### src/rtl/lsu_mem_arbiter.sv
// rtl/lsu_mem_arbiter.sv - arbitrates the data-memory port between loads and committed stores
// Registered request/response path; store starvation is bounded by STARVE_MAX lost arbitrations.
module lsu_mem_arbiter #(
   parameter int TAG_W      = 4,
   parameter int STARVE_MAX = 4
) (
   input  logic             clk,
   input  logic             rst_n,
   input  logic             ld_valid,
   output logic             ld_ready,
   input  logic [31:0]      ld_addr,
   input  logic [2:0]       ld_size,
   input  logic [TAG_W-1:0] ld_tag,
   input  logic             st_valid,
   output logic             st_ready,
   input  logic [31:0]      st_addr,
   input  logic [31:0]      st_data,
   input  logic [1:0]       st_size,
   input  logic             st_urgent,
   input  logic             flush,
   output logic             mem_req,
   output logic             mem_we,
   output logic [31:0]      mem_addr,
   output logic [31:0]      mem_wdata,
   output logic [3:0]       mem_be,
   input  logic             mem_gnt,
   input  logic             mem_rvalid,
   input  logic [31:0]      mem_rdata,
   output logic             ld_resp_valid,
   output logic [31:0]      ld_resp_data,
   output logic [TAG_W-1:0] ld_resp_tag,
   output logic             busy
);

   localparam int CNT_W = $clog2(STARVE_MAX + 1);
   localparam logic [CNT_W-1:0] CNT_MAX = CNT_W'(STARVE_MAX);

   typedef enum logic [1:0] {IDLE, REQ, WAIT} state_e;

   state_e             state_q;
   logic               is_load_q;
   logic               squash_q;
   logic [1:0]         off_q;
   logic [2:0]         size_q;
   logic [TAG_W-1:0]   tag_q;
   logic [CNT_W-1:0]   starve_q, starve_d;
   logic               mem_req_q, mem_we_q;
   logic [31:0]        mem_addr_q, mem_wdata_q;
   logic [3:0]         mem_be_q;
   logic               ld_resp_valid_q;
   logic [31:0]        ld_resp_data_q;
   logic [TAG_W-1:0]   ld_resp_tag_q;

   logic               idle;
   logic               store_prio;
   logic               ld_win;

   function automatic logic [3:0] store_be(input logic [1:0] off, input logic [1:0] size);
      case (size)
         2'b00:   store_be = 4'b0001 << off;
         2'b01:   store_be = off[1] ? 4'b1100 : 4'b0011;
         default: store_be = 4'b1111;
      endcase
   endfunction

   function automatic logic [31:0] store_wdata(input logic [31:0] data, input logic [1:0] size);
      case (size)
         2'b00:   store_wdata = {4{data[7:0]}};
         2'b01:   store_wdata = {2{data[15:0]}};
         default: store_wdata = data;
      endcase
   endfunction

   // Size x11 falls through to the word case.
   function automatic logic [31:0] load_extend(input logic [31:0] rdata, input logic [1:0] off,
                                               input logic [2:0] size);
      logic [31:0] sh;
      sh = '0;
      case (size[1:0])
         2'b00: begin
            sh = rdata >> {off, 3'b000};
            load_extend = {{24{size[2] & sh[7]}}, sh[7:0]};
         end
         2'b01: begin
            sh = rdata >> {off[1], 4'b0000};
            load_extend = {{16{size[2] & sh[15]}}, sh[15:0]};
         end
         default: load_extend = rdata;
      endcase
   endfunction

   assign idle       = (state_q == IDLE);
   assign store_prio = st_urgent || (starve_q >= CNT_MAX);
   assign ld_win     = ld_valid && !flush && !(st_valid && store_prio);
   assign ld_ready   = idle && ld_win;
   assign st_ready   = idle && st_valid && !ld_win;

   always_comb begin
      starve_d = starve_q;
      if (st_ready) begin
         starve_d = '0;
      end else if (ld_ready && st_valid && (starve_q != CNT_MAX)) begin
         starve_d = starve_q + 1'b1;
      end
   end

   always_ff @(posedge clk or negedge rst_n) begin
      if (!rst_n) begin
         state_q         <= IDLE;
         is_load_q       <= 1'b0;
         squash_q        <= 1'b0;
         off_q           <= '0;
         size_q          <= '0;
         tag_q           <= '0;
         starve_q        <= '0;
         mem_req_q       <= 1'b0;
         mem_we_q        <= 1'b0;
         mem_addr_q      <= '0;
         mem_wdata_q     <= '0;
         mem_be_q        <= '0;
         ld_resp_valid_q <= 1'b0;
         ld_resp_data_q  <= '0;
         ld_resp_tag_q   <= '0;
      end else begin
         ld_resp_valid_q <= 1'b0;
         case (state_q)
            IDLE: begin
               starve_q <= starve_d;
               squash_q <= 1'b0;
               if (ld_ready) begin
                  state_q     <= REQ;
                  is_load_q   <= 1'b1;
                  mem_req_q   <= 1'b1;
                  mem_we_q    <= 1'b0;
                  mem_addr_q  <= {ld_addr[31:2], 2'b00};
                  mem_wdata_q <= '0;
                  mem_be_q    <= 4'b1111;
                  off_q       <= ld_addr[1:0];
                  size_q      <= ld_size;
                  tag_q       <= ld_tag;
               end else if (st_ready) begin
                  state_q     <= REQ;
                  is_load_q   <= 1'b0;
                  mem_req_q   <= 1'b1;
                  mem_we_q    <= 1'b1;
                  mem_addr_q  <= {st_addr[31:2], 2'b00};
                  mem_wdata_q <= store_wdata(st_data, st_size);
                  mem_be_q    <= store_be(st_addr[1:0], st_size);
               end
            end
            REQ: begin
               // The request is never withdrawn; a flush only marks the load as squashed.
               if (is_load_q && flush) begin
                  squash_q <= 1'b1;
               end
               if (mem_gnt) begin
                  mem_req_q <= 1'b0;
                  mem_we_q  <= 1'b0;
                  state_q   <= is_load_q ? WAIT : IDLE;
               end
            end
            WAIT: begin
               if (flush) begin
                  squash_q <= 1'b1;
               end
               if (mem_rvalid) begin
                  state_q         <= IDLE;
                  squash_q        <= 1'b0;
                  ld_resp_valid_q <= !(squash_q || flush);
                  ld_resp_data_q  <= load_extend(mem_rdata, off_q, size_q);
                  ld_resp_tag_q   <= tag_q;
               end
            end
            default: state_q <= IDLE;
         endcase
      end
   end

   assign mem_req       = mem_req_q;
   assign mem_we        = mem_we_q;
   assign mem_addr      = mem_addr_q;
   assign mem_wdata     = mem_wdata_q;
   assign mem_be        = mem_be_q;
   assign ld_resp_valid = ld_resp_valid_q;
   assign ld_resp_data  = ld_resp_data_q;
   assign ld_resp_tag   = ld_resp_tag_q;
   assign busy          = !idle;

endmodule

### config.mk
export PLATFORM = ihp-sg13g2
export DESIGN_NAME = lsu_mem_arbiter
export DESIGN_NICKNAME = d
export VERILOG_FILES = /design/src/rtl/lsu_mem_arbiter.sv
export SDC_FILE = /design/constraint.sdc
export NUM_CORES = 1
export LEC_CHECK = 0
export BUFFER_PORTS_ARGS = -buffer_cell sg13g2_buf_2
export CORE_MARGIN = 20
export CORE_UTILIZATION = 46
export DETAILED_ROUTE_END_ITERATION = 6
export PLACE_DENSITY_LB_ADDON = 0.25
export SETUP_SLACK_MARGIN = 0.02
export SYNTH_ARGS = -nofsm -noshare
export SYNTH_HDL_FRONTEND = slang
export SYNTH_SLANG_ARGS = --single-unit
### constraint.sdc
create_clock -name clk -period 1.2 [get_ports clk]
set_clock_uncertainty 0.15 [all_clocks]
set_input_delay 0.18 -clock clk [delete_from_list [all_inputs] [get_ports clk]]
set_output_delay 0.18 -clock clk [all_outputs]
set_load 0.1 [all_outputs]
==> reports/metrics.cfg, run 1 <==
[outcome]
status = complete, but fails checks
failed_checks = max-fanout violations, negative setup slack

[setup_path]
start_kind = register
critical_path_required_ns = 0.87
critical_path_class = reg -> out
arrival_ns = 1.04
reg2reg_slack_ns = -0.12
reg2reg_depth = 7
cp-end-kind = output port
path_max_fanout = 3
rr_endpoint = mem_addr[25]
r2r_start = starve_q[2]

[floorplan]
num_rows = 40
die_w_um = 196.1
die_area_um2 = 38470
nWellTaps = 0
core_area_um2 = 23510
dieHeight_um = 196.1
pin_count = 255
initial_utilization = 0.4769

[placed_design]
place_ws_ns = -0.1852
hpwlAfterDp_um = 24490
place_inst = 1021
placed_area_um2 = 14300
port_buffers = 252
gp_congestion = 0.6212

[timing]
final_hold_viol_count = 0
drv_fanout = 1
max_slew.worst_pin.slew_ns = 0.2896
hold_ws_ns = 0.02681
maxSlewHeadroom = 0.8845
slew_violations = 0
fin_crit_ns = 1.373
setup_viol = 95
setup_ws_ns = -0.1730
fmax_mhz = 728.3
grt_setup_unrepaired = true
tns_ns = -5.667
fin_crit_sh = 1.144

[drt]
drt-metal2-wl_um = 21210
routed_wl_um = 40760
route.metal4.wl_um = 3539
routedWlPerCell_um = 32.53
wl_metal3_um = 15990
drc = 0
vias = 7764
drt_iter0_drc = 769
routed_via_density = 6.196
first_pass_iters = 5
ant_nets = 0

[layout]
layout.nets = 1393
fin_cells = 1253
multiInputGateArea_um2 = 4358
drive_gt1_frac = 0.3551
finish.utilization = 0.8277
diodes = 0
regArea_um2 = 5935
syn2layout_area_growth_pct = 73.58
n_fill_cell = 754
postLayoutCellArea_um2 = 19460

[clock_tree]
cts-htree-levels = 5
root_buffer = buf_8
clk_latency_ns = 0.37
clock_sinks = 121
cts_buffers = 49
cts_tree = built
clk_pin_slew_ns = 0.02
clk_path_buf_depth = 3

[grt]
grt_usage = 0.1319
grt_pass1_wl_um = 57330
first_global_vias = 7612
antenna_found_initial = 0
grt_remaining_overflow = 0
grt_max_degree = 17

[yosys]
yosysWarnings = 1
synth.most_common_cell = dfrbpq_1
synth_area_um2 = 11210
yosys_most_used_dff = dfrbpq_1
ys_ff_latch = 121
post-synth-top-area-cell = dfrbpq_1
ys_top_cells_by_area = dfrbpq_1 53%, o21ai_1 6.3%, nand2_1 4.2%
synth_cell_type_count = 26
yosysSeqAreaShare = 0.5287
synthTopCellsByCount = 121 x dfrbpq_1, 80 x inv_1, 78 x o21ai_1
yosys.area.top_type_share = 0.5287
syn_inst = 698
avgSynthCellArea_um2 = 16.06

[power_and_ir_drop]
switching_share = 0.4057
p_sw_mw = 10.69
power.share.combinational = 0.460
p_leak_nw = 499.4
p_int_mw = 15.67
power_density_nw_per_um2 = 1354
p_clk_frac = 0.213
power.total_mw = 26.36
ir_drop_uv = 14500
power.share.sequential = 0.328

[flow_run]
max_cap_violations = 0

[min_path]
hp-class = in -> async

[repair_timing]
action                                  4_1_cts  5_1_grt
setup buffers                                16       22
pin swaps                                    21       38
hold buffers                                144        0
resized for setup                            57       96
hold endpoints to repair                    114        0
endpoints found under the setup margin       30      122
[state kept, by name, indices dropped and copies added (netlist names)]
| signal | cells |
|---|---|
| is_load_q | 1 |
| ld_resp_data | 32 |
| ld_resp_tag | 4 |
| ld_resp_valid | 1 |
| mem_addr | 30 |
| mem_be | 4 |
| mem_req | 1 |
| mem_wdata | 32 |
| mem_we | 1 |
| off_q | 2 |
| size_q | 3 |
| squash_q | 1 |
| starve_q | 3 |
| state_q | 2 |
| tag_q | 4 |
[layout make-up]
| cell class | count | area share |
|---|---|---|
| clock buffers | 49 | 0.07728 |
| inverters | 81 | 0.02386 |
| clock inverters | 7 | 0.001958 |
| multi-input cells | 431 | 0.2239 |
| tie cells | 2 | 0.0007458 |
| flip-flops and latches | 121 | 0.3049 |
| repair buffers | 562 | 0.3673 |
[placed cells by master (no fill, tap or decap), drive strengths merged, types with 13 or more instances in the layout]
cell type and n:
o21ai 78, nor2 63, inv 88, dlygate4sd3 144
dfrbpq 121, nor4 31, a221oi 32, nand3 36
a22oi 28, nand2b 23, a21oi 26, nor2b 13
buf 467, nand2 66, mux2 21
[power by group through the flow]
stage	Combinational [mW]	Clock, mW	Sequential [mW]
after floorplan	2.60	0	13.4
after global placement	10.1	0	8.50
after detailed placement	10.2	0	8.50
after CTS	11.1	5.57	8.51
after global routing	12.6	5.84	8.73
final	12.1	5.60	8.64
[worst max-delay path by stage]
stage | endpoint | slack [ns] | start | cells after the start
6_report | ld_ready | -0.17 | starve_q[2] | 6
5_1_grt | ld_ready | -0.27 | starve_q[2] | 6
4_1_cts | ld_ready | -0.18 | starve_q[2] | 6
3_5_place_dp | mem_addr[4] | -0.19 | ld_valid | 7
3_3_place_gp | mem_addr[5] | -0.09 | ld_valid | 7
2_1_floorplan | starve_q[2] | -0.01 | ld_valid | 7
[kinds of logic after synthesis]
kind of cell           after synthesis  share of synthesized area
AOI/OAI and AO/OA                  166                     0.1549
buffers and inverters              145                    0.09823
DFF                                121                     0.5287
muxes                               21                    0.03398
other                                1                  0.0006473
and+or+nand+nor                    244                     0.1835
[worst max-delay path, cell delays in order (launching register included)]
cell and delay [ns]:
dfrbpq_2 0.18, o21ai_1 0.09, and2_2 0.14, nand2_2 0.06, buf_8 0.09, inv_8 0.03
buf_16 0.08
[per-layer routing]
metal / up-vias / global-route usage / part of all wire
Metal5: - / 0 / 0.00049
Metal4: 6 / 0.01365 / 0.087
Metal3: 496 / 0.1881 / 0.39
Metal2: 3657 / 0.3454 / 0.52
Metal1: 3605 / - / -
No activity file was read; power rests on OpenSTA's default activity.
==> inputs of run 2 (changes only) <==
ABC_AREA = 1   (was default)
==> run 2 against run 1 <==
The run still ends with max-fanout violations, negative setup slack unresolved; global-route usage rose by 0.25 points; total power grew 1.4%; clock power about the same; maximum frequency decreased by 3.4%; worst setup slack got worse by 0.049 ns.
==> reports/metrics.cfg, run 2 <==
[outcome]
status = complete, but fails checks
failed_checks = max-fanout violations, negative setup slack

[layout]
regArea_um2 = 5940
drive_gt1_frac = 0.3599
final_cell_mix = 279 x buf_2, 138 x dlygate4sd3_1, 114 x dfrbpq_1
layout.nets = 1382
n_fill_cell = 843
diodes = 0
multiInputGateArea_um2 = 4375
finish.utilization = 0.8005
syn2layout_area_growth_pct = 68.90
mostFrequentLayoutCell = buf_2
postLayoutCellArea_um2 = 18760

[power_and_ir_drop]
power_density_nw_per_um2 = 1424
ir_drop_uv = 34270
power.total_mw = 26.72
p_leak_nw = 515.0

[drt]
drt_iter0_drc = 592
drc = 0
first_pass_iters = 5
ant_nets = 0
routed_via_density = 5.969
routed_wl_um = 39700
vias = 7414
routedWlPerCell_um = 31.97

[clock_tree]
clk_pin_slew_ns = 0.02
clk_latency_ns = 0.37
cts-htree-levels = 5
clk_path_buf_depth = 3
root_buffer = buf_8
clock_sinks = 121
cts_tree = built
cts_buffers = 49

[timing]
final_hold_viol_count = 0
setup_viol = 70
drv_fanout = 1
tns_ns = -3.448
max_slew.worst_pin.slew_ns = 0.2500
hold_ws_ns = 0.01654
maxSlewHeadroom = 0.9003
setup_ws_ns = -0.2219
fmax_mhz = 703.3
grt_setup_unrepaired = true
slew_violations = 0
fin_crit_ns = 1.422
fin_crit_sh = 1.185

[yosys]
ys_ff_latch = 121
syn_inst = 700
synthTopCellsByCount = 121 x dfrbpq_1, 102 x nand2_1, 73 x nand3_1
yosys_most_used_dff = dfrbpq_1
synth_area_um2 = 11110
synth_cell_type_count = 27
synth.most_common_cell = dfrbpq_1
post-synth-top-area-cell = dfrbpq_1
yosysSeqAreaShare = 0.5336
synth_xor_area_frac = 0.001307
synth_comb_area_leader = simple AND/OR/NAND/NOR gates
yosys.area_share.simple = 0.2543
avgSynthCellArea_um2 = 15.87
synth.area.mux_share = 0.009800
synth_compound_area_frac = 0.1215
yosysWarnings = 1
yosys.area.top_type_share = 0.5336
ys_top_cells_by_area = dfrbpq_1 53%, nand2_1 6.7%, nand3_1 6.0%

[setup_path]
critical_path_required_ns = 0.87
cp_common_cell = nor2_2
critical-path-top-delay-family = simple AND/OR/NAND/NOR gates
path_cells = nor2_2, nand2_2, buf_8, nor2_2, buf_16
arrival_ns = 1.09
path_buf_inv = 2
critical_path_class = reg -> out
cpMaxStageDelayCell = dfrbpq_2
crit_path_max_incr_delay_ns = 0.19
path_max_fanout = 3
start_kind = register
cp-end-kind = output port

[placed_design]
hpwlAfterDp_um = 24650
gp_congestion = 0.6545
port_buffers = 252
placed_area_um2 = 14300

[grt]
first_global_vias = 7548
grt_pass1_wl_um = 57650
grt_usage = 0.1344
antenna_found_initial = 0
grt_remaining_overflow = 0
grt_max_degree = 17

[min_path]
hp-class = in -> async

[floorplan]
num_rows = 40
initial_utilization = 0.4739
die_area_um2 = 38180
nWellTaps = 0
die_w_um = 195.4
core_area_um2 = 23440
pin_count = 255
dieHeight_um = 195.4

[flow_run]
max_cap_violations = 0

## run 2: cell count changes in the layout (fill, tap and decap cells not counted), sizes merged, moves of 15 or more
cell    previous run  this run
nor4              31         0
a21oi             26        47
mux2              21         6
a221oi            32         2
nand2             66       106
o21ai             78        63
nand3             36        73
buf              467       440
nor2              63        32
nor3               6        45
nor2b             13        36
inv               88        71
## run 2: cells by family (layout without fill, tap and decap cells)
logic type / after synthesis / in the layout
buffers and inverters: 109 / 650
other: 1 / 2
muxes: 6 / 6
xor gates and xnor gates: 1 / 1
and+or+nand+nor: 322 / 322
AOI/OAI and AO/OA: 140 / 140
DFF: 121 / 121
## run 2: cell type report
| cell class | instances | area share |
|---|---|---|
| Clock buffer | 49 | 0.08016 |
| Clock inverter | 7 | 0.002031 |
| Inverter | 64 | 0.02060 |
| Multi-Input combinational cell | 469 | 0.2331 |
| Sequential cell | 121 | 0.3166 |
| Tie cell | 2 | 0.0007735 |
| Timing Repair Buffer | 530 | 0.3467 |
## run 2: metal layers
| metal | vias up | routed length (um) | part of all wire | GRT usage |
|---|---|---|---|---|
| Metal5 | - | 31 | 0.00078 | 0 |
| Metal4 | 6 | 3188 | 0.080 | 0.02099 |
| Metal3 | 393 | 16580 | 0.42 | 0.1993 |
| Metal2 | 3503 | 19900 | 0.50 | 0.3352 |
| Metal1 | 3512 | - | - | - |
## run 2: worst reg2reg max path, delay by kind of cell (launching register included)
| kind | cells | stage delay, ns |
|---|---|---|
| compound gates | 1 | 0.09 |
| flops | 1 | 0.18 |
| buf+inv | 5 | 0.42 |
| simple gates | 4 | 0.35 |
## run 2: per-stage QoR
stage,instances,setup WS (ns)
6_report,1242,-0.2219
2_1_floorplan,701,0.0002464
3_5_place_dp,1031,-0.1268
5_1_grt,1242,-0.3168
3_3_place_gp,1031,-0.07643
4_1_cts,1232,-0.2364
## run 2: path summary, 6_finish.rpt
kind,start,endpoint,slack (ns),cells past startpoint
setup / recovery,state_q[1],st_ready,-0.22,5
hold / removal,rst_n,ld_resp_data[29],0.02,2
setup reg to reg,starve_q[2],mem_addr[23],-0.13,10
hold reg to reg,squash_q,ld_resp_valid,0.13,1
max in group asynchronous,rst_n,mem_addr[31],0.51,3
min in group clk,st_data[17],mem_wdata[17],0.02,5
## run 2: report_power, final
part           internal, mW  switching (mW)
logic                  3.55            8.74
clock network          3.96            1.63
registers              8.09           0.755
total                  15.6            11.1
## run 2: timing repair
action | CTS | global route
pin swaps | 6 | 14
setup buffers | 6 | 11
hold buffers | 139 | 0
cloned | 0 | 0
gates resized for setup | 26 | 67
hold endpoints to repair | 107 | 0
setup endpoints to repair | 83 | 127
==> inputs of run 3 (changes only) <==
CORE_ASPECT_RATIO = 1.4   (was default)
==> run 3 against run 2 <==
The run still ends with max-fanout violations, negative setup slack unresolved; sequential share of layout area fell by 1.5 points; combinational power rose by 8%; die area rose by 0.46%; critical path type unchanged; highest routed layer unchanged.
==> reports/metrics.cfg, run 3 (synthesis gave the netlist of run 2 again) <==
[setup_path]
path_buf_inv = 2
critical_path_class = reg -> out
crit_path_max_incr_delay_ns = 0.19
cp_common_cell = nor2_2
path_max_fanout = 5
cp-end-kind = output port
start_kind = register
critical_path_required_ns = 0.87
arrival_ns = 1.11
path_cells = nor2_2, nand2_2, buf_4, nor2_2, buf_8
cpMaxStageDelayCell = dfrbpq_2
critical-path-top-delay-family = simple AND/OR/NAND/NOR gates
reg2reg_slack_ns = -0.23

[drt]
first_pass_iters = 5
routed_via_density = 6.491
drc = 0
ant_nets = 0
vias = 8172
routed_wl_um = 46030
drt_iter0_drc = 731
routedWlPerCell_um = 36.56

[clock_tree]
cts_tree = built
clk_path_buf_depth = 3
cts-htree-levels = 5
root_buffer = buf_8
clk_pin_slew_ns = 0.02
clk_latency_ns = 0.36
clock_sinks = 121
cts_buffers = 49

[layout]
regArea_um2 = 5935
final_cell_mix = 274 x buf_2, 137 x dlygate4sd3_1, 117 x dfrbpq_1
drive_gt1_frac = 0.3828
multiInputGateArea_um2 = 4512
n_fill_cell = 648
syn2layout_area_growth_pct = 77.14
finish.utilization = 0.8453
layout.nets = 1399
mostFrequentLayoutCell = buf_2
diodes = 0

[placed_design]
gp_congestion = 0.6318
port_buffers = 252
hpwlAfterDp_um = 24900

[timing]
grt_setup_unrepaired = true
fmax_mhz = 694.8
fin_crit_sh = 1.199
final_hold_viol_count = 0
maxSlewHeadroom = 0.8876
slew_violations = 0
setup_viol = 74
fin_crit_ns = 1.439
setup_ws_ns = -0.2392
drv_fanout = 1
max_slew.worst_pin.slew_ns = 0.2818
tns_ns = -10.29

[grt]
grt_usage = 0.1371
grt_remaining_overflow = 0
antenna_found_initial = 0
grt_max_degree = 17
first_global_vias = 7547
grt_pass1_wl_um = 58460

[floorplan]
initial_utilization = 0.4772
pin_count = 255
die_area_um2 = 38360
die_w_um = 171.3
core_area_um2 = 23280
dieHeight_um = 223.9
num_rows = 47
nWellTaps = 0

[power_and_ir_drop]
p_leak_nw = 495.7
ir_drop_uv = 20420
power_density_nw_per_um2 = 1416

[min_path]
hp-class = in -> reg

[outcome]
failed_checks = max-fanout violations, negative setup slack
status = complete, but fails checks

[flow_run]
max_cap_violations = 0

## run 3: cell types whose count changed in the layout (fill, tap and decap cells not counted), sizes merged
cell	before	now
buf	440	459
dlygate4sd3	138	137
dlygate4sd2	1	0
## run 3: worst min-delay path: stages
cell	delay, ns
buf_2	0.06
inv_1	0.04
o21ai_1	0.08
nor3_1	0.05
nor2b_1	0.05
## run 3: path summary, 6_finish.rpt
check / startpoint / endpoint / cells past startpoint
hold / removal: mem_rdata[31] / ld_resp_data[31] / 5
min in group asynchronous: rst_n / mem_addr[19] / 2
hold reg to reg: squash_q / ld_resp_valid / 1
max in group asynchronous: rst_n / mem_addr[26] / 5
setup reg to reg: starve_q[2] / mem_addr[28] / 11
setup / recovery: state_q[1] / st_ready / 5
## run 3: through the flow
stage	power, mW	setup WS [ns]	area (um^2)	std cells	hold WS (ns)
6_report	27.87	-0.2392	19680	1259	0.02100
5_1_grt	28.57	-0.3292	19680	1259	0.01137
4_1_cts	26.01	-0.2448	18490	1243	0.0007986
3_5_place_dp	20.00	-0.06891	14500	1040	0.1189
3_3_place_gp	19.87	-0.05585	14500	1039	0.1188
2_1_floorplan	16.97	0.0002464	11140	701	0.08872
## run 3: repair_timing
action / 4_1_cts / 5_1_grt
endpoints found under the setup margin: 84 / 114
hold buffers: 137 / 0
setup buffers: 11 / 16
pin swaps: 6 / 17
gates cloned: 0 / 0
endpoints found under the hold margin: 105 / 0
resized for setup: 18 / 125
## run 3: metal layers
metal | wire (um) | part of all wire | global-route usage | vias up
Metal1 | - | - | - | 3548
Metal2 | 22540 | 0.49 | 0.3569 | 3884
Metal3 | 18030 | 0.39 | 0.1905 | 708
Metal4 | 5362 | 0.12 | 0.01928 | 32
Metal5 | 97 | 0.0021 | 0 | -
## run 3: cell type report
cell class                 instances  area share
clock buffer                      49     0.07643
clock inverter                     7    0.001936
inverter                          64     0.02038
multi-input combinational        469      0.2293
sequential                       121      0.3016
tie                                2   0.0007376
timing repair buffer             547      0.3696
## run 3: power by group
group          switching (mW)  total, mW  internal (mW)
combinational            9.28       13.3           3.99
sequential              0.878       8.96           8.08
clock                    1.69       5.65           3.96
total                    11.8       27.9           16.0
